## src/rtl/led_sequencer.sv

```systemverilog
// ---------------------------------------------------------------------------
// led_sequencer
//
// Drives N_LEDS board LED pins from an internal pattern register. The pattern
// advances once per prescaled step tick in one of four modes (static, binary
// count, rotate-left, bounce). A global PWM brightness control gates all
// outputs.
//
// Ports:
//   clk         system clock, all logic on the rising edge
//   rst         synchronous active-high reset
//   mode        0 static, 1 count, 2 rotate-left, 3 bounce
//   pattern     value copied into the state register when load is high
//   load        single-cycle strobe: state <= pattern, prescaler restarts
//   brightness  PWM duty control; 0 = off, all-ones = fully on
//   leds        registered LED drive, active-high
//   step        registered one-cycle pulse, high the cycle after an advance
// ---------------------------------------------------------------------------
module led_sequencer #(
   parameter int N_LEDS   = 8,
   parameter int DIV      = 12000000,
   parameter int PWM_BITS = 4
) (
   input  logic                clk,
   input  logic                rst,
   input  logic [1:0]          mode,
   input  logic [N_LEDS-1:0]   pattern,
   input  logic                load,
   input  logic [PWM_BITS-1:0] brightness,
   output logic [N_LEDS-1:0]   leds,
   output logic                step
);

   localparam int PRE_W = (DIV > 2) ? $clog2(DIV) : 1;
   localparam logic [PRE_W-1:0] PRE_LAST = PRE_W'(DIV - 1);

   localparam logic [1:0] MODE_STATIC = 2'd0;
   localparam logic [1:0] MODE_COUNT  = 2'd1;
   localparam logic [1:0] MODE_ROTATE = 2'd2;
   localparam logic [1:0] MODE_BOUNCE = 2'd3;

   // Bounce direction: the only piece of sequencing state beyond the pattern.
   typedef enum logic {
      DIR_LEFT  = 1'b0,
      DIR_RIGHT = 1'b1
   } dir_t;

   logic [N_LEDS-1:0]   state_q, state_d;
   dir_t                dir_q, dir_d;
   logic [PRE_W-1:0]    pre_q, pre_d;
   logic [PWM_BITS-1:0] pwm_q;
   logic                adv;
   logic                pwm_on;

   // ---- next-state: prescaler, pattern advance, bounce direction ----
   always_comb begin
      adv     = (pre_q == PRE_LAST);
      pwm_on  = (pwm_q < brightness) || (&brightness);
      state_d = state_q;
      dir_d   = dir_q;
      pre_d   = adv ? '0 : pre_q + PRE_W'(1);

      if (load) begin
         // A load coinciding with a tick swallows that tick entirely.
         state_d = pattern;
         pre_d   = '0;
      end else if (adv) begin
         case (mode)
            MODE_STATIC: state_d = state_q;
            MODE_COUNT:  state_d = state_q + N_LEDS'(1);
            MODE_ROTATE: state_d = {state_q[N_LEDS-2:0], state_q[N_LEDS-1]};
            MODE_BOUNCE: begin
               // Turn around when the leading edge of the block hits the end;
               // the turnaround step already moves one position back.
               if (dir_q == DIR_LEFT) begin
                  if (state_q[N_LEDS-1]) begin
                     dir_d   = DIR_RIGHT;
                     state_d = state_q >> 1;
                  end else begin
                     state_d = state_q << 1;
                  end
               end else begin
                  if (state_q[0]) begin
                     dir_d   = DIR_LEFT;
                     state_d = state_q << 1;
                  end else begin
                     state_d = state_q >> 1;
                  end
               end
            end
            default: state_d = state_q;
         endcase
      end
   end

   // ---- registers: state, direction, counters, LED drive, step pulse ----
   always_ff @(posedge clk) begin
      if (rst) begin
         state_q <= N_LEDS'(1);
         dir_q   <= DIR_LEFT;
         pre_q   <= '0;
         pwm_q   <= '0;
         leds    <= '0;
         step    <= 1'b0;
      end else begin
         state_q <= state_d;
         dir_q   <= dir_d;
         pre_q   <= pre_d;
         pwm_q   <= pwm_q + PWM_BITS'(1);
         // leds follow the current state, so a new state shows one edge later.
         leds    <= state_q & {N_LEDS{pwm_on}};
         step    <= adv & ~load;
      end
   end

endmodule
```

## config.mk

```make
export PLATFORM = asap7
export DESIGN_NAME = led_sequencer
export DESIGN_NICKNAME = d
export VERILOG_FILES = /design/src/rtl/led_sequencer.sv
export SDC_FILE = /design/constraint.sdc
export NUM_CORES = 1
export LEC_CHECK = 0
export ABC_AREA = 1
export CAP_MARGIN = 15
export CORE_MARGIN = 1
export CORE_UTILIZATION = 63
export CORNER = WC
export CTS_CLUSTER_SIZE = 14
export DETAILED_ROUTE_END_ITERATION = 12
export DONT_BUFFER_PORTS = 1
export PLACE_DENSITY_LB_ADDON = 0.15
export SYNTH_ARGS = -nofsm -noshare
export SYNTH_HDL_FRONTEND = slang
export SYNTH_SLANG_ARGS = --single-unit
```

## constraint.sdc

```tcl
# times in ps, capacitances in fF
create_clock -name clk -period 530 [get_ports clk]
set_input_delay 79.5 -clock clk [delete_from_list [all_inputs] [get_ports clk]]
set_output_delay 79.5 -clock clk [all_outputs]
set_load 10 [all_outputs]
```

Word level (Yosys, flattened, before mapping)
Cells that the tools add are included.

word-level totals
  bits in registers = 46
  input bits = 17
  output and inout port bits = 9
  word-level logic and storage cells = 34

operators by class
  add/subtract/negate cells = 3
  magnitude comparators = 1
  equal/unequal tests = 5
  muxes and demuxes = 9
  bitwise gates (word level) = 3
  reduce and logical (&&, ||, !) cells = 7

operator list
  operator                                                               count
  8-bit 2-to-1 mux                                                       5
  24-bit by 1-bit adder with 24-bit output, second input constant        1
  24-bit equality test, second input constant                            1
  8-bit one-hot mux with 3 select lines                                  1
  8-bit by 1-bit adder with 8-bit output, second input constant          1
  8-bit AND                                                              1
  4-bit by 1-bit adder with 4-bit output, second input constant          1
  2-bit equality test, second input constant                             2
  4-bit less-than comparator                                             1
  4-bit AND reduction                                                    1
  1-bit 2-to-1 mux                                                       3
  3-bit AND reduction                                                    1
  3-bit OR reduction                                                     1
  2-bit by 1-bit equality test with 1-bit output, second input constant  1
  2-bit zero test                                                        1
  2-bit inequality test, second input constant                           1
  2-bit AND reduction                                                    1
  2-bit nonzero test                                                     1
  1-bit AND                                                              1
  1-bit logical OR                                                       1
  1-bit NOT                                                              1

Longest topological paths before layout
Gate-level depths: netlist (run 1).

  depth after elaboration = 5
  gate-level depth with buffers = 10

Worst setup path before layout (run 1)
Ideal clock, no wire load.

  path kind = flip-flop to flip-flop
  from = register pre_q[0]
  to = register pre_q[8]
  library setup time = 29.3 ps
  data arrival time = 365.3 ps
  data required time = 500.7 ps
  setup slack = 135.3 ps
  stages on the path, launching flop included = 10
  path buffers = 2
  cell sequence = DFFHQNx1 > NOR2x2 > NAND2x2 > NOR2x2 > BUFx6f > AOI21x1 > AND2x6 > BUFx12f > OAI21x1 > NOR2x2

between the ends
  longest elaborated chain between the ends = 2
  elaborated cells between the ends (all ways) = 3

ends and longest elaborated chain
  item                                                                                              RTL line  RTL
  start, declared                                                                                   50        logic [PRE_W-1:0] pre_q, pre_d;
  start signal, assigned                                                                            108       pre_q <= pre_d;
  parallel branches: the longest is 2 deep, another holds 24-bit by 1-bit adder with 24-bit output  n/a

Parallel ways; which one is timed is not known.
A chain may end at the register's enable or synchronous reset.

Worst setup path after layout (run 1)
  from = register pre_q[0]
  to = register pre_q[22]

Same word-level chain as after synthesis.

==> reports/qor.yml, run 1 <==
clocking:
  htree_levels: 2
  cts.sinks: 46
  cts.clk_slew.worst_paths_ps: 76
  cts_max_path_buffers: 2
  cts_hold_buf: 2
  clock-root-buffer: "BUFx2"
  postCtsSetupRepairBufs: 0
  clk_latency_ps: 88
  tritoncts: "done"
  cts-buffers-inserted: 5
  cts_resized: 0
placement:
  hpwl_um: 513
  io_buffers: 0
  place_inst: 412
  finalWeightedCongestion: 0.580
  dpl_cell_area_sq_um: 43.7
yosys:
  synthTopCellsByArea: "DFFHQNx1 31%, NOR2x1 12%, NAND2x1 11%"
  ys_types: 32
  yosysWarnings: 1
  syn-num-nets: 382
  async_flop_share: 0
  synth_top_area_share: 0.310
  syn_inst: 365
  ys_seq_area_frac: 0.310
  synth_most_common_cell: "NOR2x1"
  synthesis.area_sq_um: 43.3
  synthTopCellsByCount: "60 x NOR2x1, 55 x NAND2x1, 51 x INVx1, 46 x DFFHQNx1, 29 x AOI21x1"
  synth_area_leader_cell: "DFFHQNx1"
  avgSynthCellArea_sq_um: 0.119
  synth_flop_cell: "DFFHQNx1"
  ys_ff_latch: 46
sta:
  slew_headroom: 0.502
  worstMarginPinSlew_ps: 159
  finalSetupViolCount: 0
  tns_ps: 0
  slew_viol_final: 0
  hold_viol: 0
  layout_min_cycle_time_ps: 446
  rsz0062_at_grt: "false"
  period_share: 0.842
  fmax_mhz: 2240
  holdWs_ps: 4.63
  finalClockSkew_ps: 12.0
die:
  rows: 30
  dieArea_sq_um: 106
  ios: 26
  die_y_um: 10.3
  fp.coreArea_sq_um: 66.9
  initial_core_util: 0.647
  fp.dieW_um: 10.3
global_routing:
  grt_pass1_wl_mm: 1.11
  track_usage: 0.0791
  grt_pass1_vias: 2558
  globalRoute.totalOverflow: 0
  grt_max_degree: 20
route:
  drt_pass1_iterations: 2
  drcViolationCount: 0
  wl_um: 661
  via_per_inst: 6.32
  wl_per_cell_um: 1.56
  drt-initial-drc-count: 32
  ant_nets: 0
  vias: 2675
cells_and_area:
  finalNonFillerCells: 423
  nets: 379
  drive_above_1_share: 0.165
  design_area_sq_um: 44.7
  diodes: 0
  syn_to_final_growth_pct: 3.20
  multi_input_area_sq_um: 26.1
  seq_area_sq_um: 13.4
  fillers: 382
power:
  total_power_uw: 154
  irDropWorstVdd_uv: 1180
  p_leak_uw: 0.491
  cellPowerDensity_nw_per_um2: 3450
setup_path:
  critPathLaunchType: "register"
  path_max_fanout: 11
  reg2reg_depth: 7
  r2r_setup_slack_ps: 84
  cp.required_ps: 593
  r2r-end: "pre_q[22]"
  arrival_ps: 509
  setup.worst_path.end_class: "register"
  path_class: "reg2reg"
  critPathLaunch: "pre_q[0]"
  r2r-start: "pre_q[0]"
  crit_end: "pre_q[22]"
status:
  status: "finished clean"
flow_run:
  cap_violations: 0
hold_path:
  worstHoldPathType: "in2reg"
==> final cells by class <==
| cell class | count | share of cell area |
|---|---|---|
| sequential | 46 | 0.300 |
| multi-input combinational | 252 | 0.584 |
| tap | 60 | 0.0392 |
| inverter | 53 | 0.0532 |
| clock inverter | 2 | 0.00424 |
| timing repair buffer | 4 | 0.00653 |
| clock buffer | 6 | 0.0127 |
==> logic make-up (layout without fill, tap and decap cells) <==
logic type,count (synthesis),in the layout,synth area share
xor+xnor,7,7,0.0259
flops,46,46,0.310
simple gates,180,180,0.404
buf+inv,67,65,0.0875
fa+ha+maj,2,2,0.00606
compound gates,63,63,0.167
==> placed cells by master (no fill, tap or decap), drive strengths merged, types with 9 or more instances in the layout <==
cell type	count
NOR2	65
NAND2	56
INV	55
DFFHQN	46
AOI21	29
AND3	27
AND2	18
OAI21	13
BUF	10
AO21	9
==> sequential cells by signal (all words and copies together), names as in the netlist <==
| register | count |
|---|---|
| pre_q | 24 |
| pwm_q | 4 |
| state_q | 8 |
| step | 1 |
| leds | 8 |
| dir_q | 1 |
==> worst min-delay path by stage <==
stage,start,depth (start not counted),end,slack (ps)
detailed placement,rst,1,state_q[4],73
global route,load,3,dir_q,1
floorplan,state_q[1],1,leds[1],95
global placement,rst,1,state_q[7],73
CTS,load,3,state_q[4],0.08
finish,load,3,dir_q,5
==> metal layers <==
metal	GRT usage	routed length, um	up-vias
M1	-	-	1135
M2	0.163	258	1424
M3	0.170	336	89
M4	0.0180	36	27
M5	0.0312	30	0
M6	0	0	0
M7	0	0	-
==> stage by stage <==
stage | setup slack, ps | utilization
6_report | 83.9 | 0.668
3_5_place_dp | 92.6 | 0.653
5_1_grt | 64.1 | 0.668
2_1_floorplan | 135 | -
3_3_place_gp | 101 | 0.653
4_1_cts | 81.2 | 0.667
==> report_power, final <==
| part | total (uW) | switching, uW | internal, uW |
|---|---|---|---|
| logic | 24.6 | 15.6 | 8.62 |
| registers | 86.3 | 3.03 | 83.1 |
| clock network | 43.5 | 27.7 | 15.8 |
==> worst max-delay path, stage by stage, from the launching register on <==
cell      delay, ps
DFFHQNx1        114
NOR2x2           29
NAND2x2          27
NOR2x2           47
AND4x1          110
NAND2x1          36
AND2x2           44
NOR2x2           15
(Power assumes the default switching activity.)
==> inputs of run 2 (changes only) <==
CORE_UTILIZATION = 57   (was 63)
clock period = 392 ps   (was 530 ps; I/O delays follow)
==> reports/qor.yml, run 2 (same netlist as run 1, synthesis figures left out) <==
status:
  status: "finished clean"
setup_path:
  path_cells: "BUFx3 > NAND2x1 > NOR2x1 > NAND2x1 > NOR2x1 > AOI21x1 > AND2x4 > AND3x1"
  cp_slowest_cell: "DFFHQNx1"
  cp.required_ps: 452  # -141 ps
  max_stage_delay_ps: 93  # -20 ps
  critical_path.top_delay_family: "simple AND/OR/NAND/NOR gates"
  critPathLaunchType: "register"
  path_max_fanout: 9  # -2
  path_buf_inv: 1  # +1
  arrival_ps: 441  # -68 ps
  setup.worst_path.end_class: "register"
  path_class: "reg2reg"
power:
  p_sw_frac: 0.295  # -0.00556
  irDropWorstVdd_uv: 1060  # -10%
  p_comb_frac: 0.193  # +0.034
  cellPowerDensity_nw_per_um2: 4140  # +20%
  total_power_uw: 200  # +29%
  p_leak_uw: 0.568  # +16%
  power_switching_uw: 58.8  # +27%
  clkPwrFrac: 0.233  # -0.049
  p_seq_frac: 0.575  # +0.016
  p_int_uw: 140  # +30%
clocking:
  htree_levels: 2  # unchanged
  clk_latency_ps: 82  # -6 ps
  tritoncts: "done"
  cts.sinks: 46  # unchanged
  cts_max_path_buffers: 2  # unchanged
  cts-buffers-inserted: 5  # unchanged
  cts.clk_slew.worst_paths_ps: 61  # -15 ps
  clock-root-buffer: "BUFx2"
die:
  die_y_um: 10.7  # +4.1%
  rows: 31  # +3.3%
  dieArea_sq_um: 115  # +8.5%
  fp.dieW_um: 10.7  # +4.1%
  fp.coreArea_sq_um: 72.3  # +8.1%
  initial_core_util: 0.599  # -0.0483
  ios: 26  # unchanged
cells_and_area:
  final_common_cell: "NOR2x1"
  drive_above_1_share: 0.264  # +0.0988
  syn_to_final_growth_pct: 11.4
  reg_top3: "pre_q (24), leds (8), state_q (8)"
  nets: 426  # +12%
  largest_reg_flops: 24  # unchanged
  fillers: 430  # +13%
  diodes: 0  # unchanged
  final_cell_mix: "60 x NOR2x1, 55 x NAND2x1, 52 x BUFx2"
  top_register: "pre_q"
global_routing:
  grt_max_degree: 20  # unchanged
  track_usage: 0.0793  # +0.000119
  globalRoute.totalOverflow: 0  # unchanged
  grt_pass1_wl_mm: 1.17  # +5.4%
  grt_pass1_vias: 2796  # +9.3%
route:
  ant_nets: 0  # unchanged
  drt-initial-drc-count: 29  # -9.4%
  via_per_inst: 6.11  # -3.4%
  drt_pass1_iterations: 3  # +1
  wl_um: 728  # +10%
  vias: 2876  # +7.5%
  wl_per_cell_um: 1.55  # -1.1%
  drcViolationCount: 0  # unchanged
sta:
  fmax_mhz: 2620  # +17%
  layout_min_cycle_time_ps: 382  # -64.4 ps
  worstMarginPinSlew_ps: 163  # +3.84 ps
  fin_ws_ps: 10.3  # -73.6 ps
  finalClockSkew_ps: 9.11  # -2.90 ps
  slew_viol_final: 0  # unchanged
  period_share: 0.974  # +0.132
  slew_headroom: 0.490  # -0.0120
  hold_viol: 0  # unchanged
  rsz0062_at_grt: "true"
  finalSetupViolCount: 0  # unchanged
placement:
  hpwl_um: 542  # +5.6%
  finalWeightedCongestion: 0.567  # -2.3%
  io_buffers: 0  # unchanged
  pre_cts_slack_ps: 3.79  # -88.8 ps
hold_path:
  worstHoldPathType: "in2reg"
flow_run:
  cap_violations: 0  # unchanged
[run 2: cell count changes in the layout (fill, tap and decap cells not counted), sizes merged]
cell / change
AND2: +2
BUF: +46
INV: -2
[run 2: worst paths after layout]
check | endpoint | start | slack [ps] | depth (start not counted)
worst min-delay path | state_q[5] | pattern[5] | 3 | 4
worst max-delay path | pre_q[15] | pre_q[10] | 10 | 8
worst min register to register | leds[5] | state_q[5] | 99 | 1
worst max register to register | pre_q[15] | pre_q[10] | 10 | 8
[run 2: layout make-up]
class                      count  area [sq um]  area share
inverter                      53          2.39      0.0496
clock buffer                   7         0.510      0.0106
sequential                    46          13.4       0.278
tap                           62          1.81      0.0375
timing repair buffer          49          3.69      0.0765
multi-input combinational    254          26.4       0.548
[run 2: stage by stage]
step	area, sq um	hold WS, ps	utilization	TNS (ps)	instances
after floorplan	43.3	75.3	-	0	365
after global placement	46.1	52.2	0.637	0	445
after detailed placement	46.1	52.1	0.637	0	445
after CTS	47.0	0.955	0.650	0	458
after global routing	48.2	0.150	0.667	-6.32	471
final	48.2	3.30	0.667	0	471
[run 2: worst reg2reg max path: cells and delay by family, from the launching register on]
kind                   cells  stage delay (ps)
and+or+nand+nor            6              187
DFF                        1               93
AOI/OAI and AO/OA          1               41
buffers and inverters      1               38
[run 2: power by group through the flow]
stage	combinational [uW]	clock, uW	sequential [uW]
4_1_cts	36.9	47.1	115
2_1_floorplan	34.5	0	119
3_3_place_gp	35.0	0	119
5_1_grt	40.2	50.1	115
6_report	38.4	46.5	115
3_5_place_dp	35.2	0	119
[run 2: what timing repair did]
action,CTS,global route
gates cloned,0,2
gates resized for setup,0,6
hold buffers,4,4
pin swaps,0,6
endpoints found under the setup margin,3,23
endpoints found under the hold margin,13,5
setup buffers,2,8
[run 2: routing by layer]
metal,part of all wire,vias up,routed length (um),GRT usage
M1,-,1230,-,-
M4,0.060,27,44,0.0202
M6,0,0,0,0
M3,0.52,102,382,0.175
M2,0.37,1517,272,0.159
M5,0.041,0,30,0.0285
M7,0,-,0,0
==> inputs of run 3 (changes only) <==
CTS_CLUSTER_DIAMETER = 15   (was not set)
SETUP_SLACK_MARGIN = 30.0   (was not set)
SLEW_MARGIN = 20   (was not set)
==> reports/qor.yml, run 3 (same netlist as run 1, synthesis figures left out) <==
route:
  wl_um: 733  # +0.69%
  ant_nets: 0  # unchanged
  drt-initial-drc-count: 35  # +21%
  drt_pass1_iterations: 3  # unchanged
  vias: 2928  # +1.8%
  m4WireLength_um: 40  # -9.1%
  via_per_inst: 6.10  # -0.10%
  top_layer: "M5"
  wl_per_cell_um: 1.53  # -1.2%
  routed-wl-m3_um: 388  # +1.6%
  wl_m2_um: 274  # +0.74%
  drcViolationCount: 0  # unchanged
sta:
  finalClockSkew_ps: 9.33  # +0.221 ps
  rsz0062_at_grt: "true"
  fmax_mhz: 2630  # +0.40%
  layout_min_cycle_time_ps: 380  # -1.52 ps
  period_share: 0.970  # -0.00387
  slew_headroom: 0.514  # +0.0238
  tns_ps: 0  # unchanged
  hold_viol: 8  # +8
  worstMarginPinSlew_ps: 155  # -7.61 ps
  finalSetupViolCount: 0  # unchanged
  holdWs_ps: -49.3  # -52.6 ps
  slew_viol_final: 0  # unchanged
status:
  status: "complete, but fails checks"
  violations: "negative hold slack"
die:
  fp.coreArea_sq_um: 72.3  # unchanged
  initial_core_util: 0.599  # unchanged
  dieArea_sq_um: 115  # unchanged
  ios: 26  # unchanged
  die_y_um: 10.7  # unchanged
  fp.dieW_um: 10.7  # unchanged
  rows: 31  # unchanged
clocking:
  cts.clk_slew.worst_paths_ps: 66  # +5 ps
  clock-root-buffer: "BUFx2"
  cts.sinks: 46  # unchanged
  clk_latency_ps: 84  # +2 ps
  tritoncts: "done"
  cts_max_path_buffers: 2  # unchanged
  htree_levels: 2  # unchanged
  cts-buffers-inserted: 5  # unchanged
placement:
  hpwl_um: 557  # +2.9%
  place_inst: 446  # +0.22%
  finalWeightedCongestion: 0.565  # -0.42%
  io_buffers: 0  # unchanged
cells_and_area:
  diodes: 0  # unchanged
  nets: 435  # +2.1%
  final_cell_mix: "59 x NOR2x1, 54 x BUFx2, 46 x INVx1, 46 x DFFHQNx1, 43 x NAND2x1"
  syn_to_final_growth_pct: 16.7
  seq_area_sq_um: 13.4  # unchanged
  top_register: "pre_q"
  drive_above_1_share: 0.325  # +0.0613
  final_util: 0.699  # +0.0319
  largest_reg_flops: 24  # unchanged
  final_common_cell: "NOR2x1"
  multi_input_area_sq_um: 27.4  # +3.8%
  fillers: 403  # -6.3%
  reg_top3: "pre_q (24), leds (8), state_q (8)"
  finalNonFillerCells: 480  # +1.9%
setup_path:
  setup.worst_path.end_class: "register"
  path_class: "reg2reg"
  arrival_ps: 442  # about the same
  cp.required_ps: 454  # +3 ps
  critPathLaunchType: "register"
  path_max_fanout: 9  # unchanged
power:
  cellPowerDensity_nw_per_um2: 4280  # +3.4%
  p_int_uw: 154  # +10%
  p_leak_uw: 0.619  # +9.0%
  irDropWorstVdd_uv: 1790  # +69%
  p_seq_frac: 0.530  # -0.045
  clkPwrFrac: 0.282  # +0.049
  power_switching_uw: 61.3  # +4.2%
  p_sw_frac: 0.283  # -0.0113
  p_comb_frac: 0.188  # -0.005
global_routing:
  globalRoute.totalOverflow: 0  # unchanged
  track_usage: 0.0839  # +0.00459
  grt_pass1_vias: 2872  # +2.7%
  grt_max_degree: 14  # -30%
  grt_pass1_wl_mm: 1.23  # +5.7%
flow_run:
  cap_violations: 0  # unchanged
hold_path:
  worstHoldPathType: "in2reg"
run 3: cell count changes in the layout (fill, tap and decap cells not counted), moves of 5 or more:
cell     previous run  this run
NAND2x1            55        43
NAND2x2             1        13
INVx2               0         5
INVx1              51        46
run 3: through the flow:
step	area (sq um)	total power, uW	worst slack (ps)
detailed placement	46.7	156	3.43
floorplan	43.9	154	1.95
finish	50.5	216	11.8
CTS	49.8	216	10.2
global placement	46.7	156	5.58
global route	50.5	222	-9.79
run 3: critical path: stages (launching register included):
cell and delay [ps]:
DFFHQNx1 104, INVx1 28, NAND2x1 23, NOR2x1 19, NAND2x1 24, NOR2x1 23
AOI21x1 39, AND2x4 55, AND3x1 43
run 3: final cells by class:
class                           instances  area share
Multi-Input combinational cell        254       0.543
Sequential cell                        46       0.265
Timing Repair Buffer                   58      0.0903
Inverter                               53      0.0505
Tap cell                               62      0.0358
Clock buffer                            7      0.0153
run 3: final timing paths:
check | startpoint | endpoint | slack, ps | cells past startpoint
min | rst | dir_q | -49 | 1
max reg2reg | pre_q[18] | pre_q[1] | 12 | 8
min reg2reg | state_q[5] | leds[5] | 98 | 1
max | pre_q[18] | pre_q[1] | 12 | 8
run 3: power by group through the flow:
stage          logic (uW)  registers [uW]  clock network, uW
6_report             40.7             115               61.1
5_1_grt              42.5             115               65.0
3_3_place_gp         36.4             119                  0
3_5_place_dp         36.6             119                  0
2_1_floorplan        35.6             119                  0
4_1_cts              39.6             115               62.1
run 3: per-layer routing:
layer,global-route usage,vias to the layer above
M1,-,1248
M3,0.181,93
M6,0,0
M7,0,-
M5,0.0296,0
M2,0.175,1562
M4,0.0191,25
run 3: repair_timing:
item,4_1_cts,5_1_grt
endpoints found under the hold margin,13,10
pin swaps,16,20
resized for setup,21,6
setup endpoints to repair,31,33
gates cloned,2,0
hold buffers,9,2
setup buffers,11,3
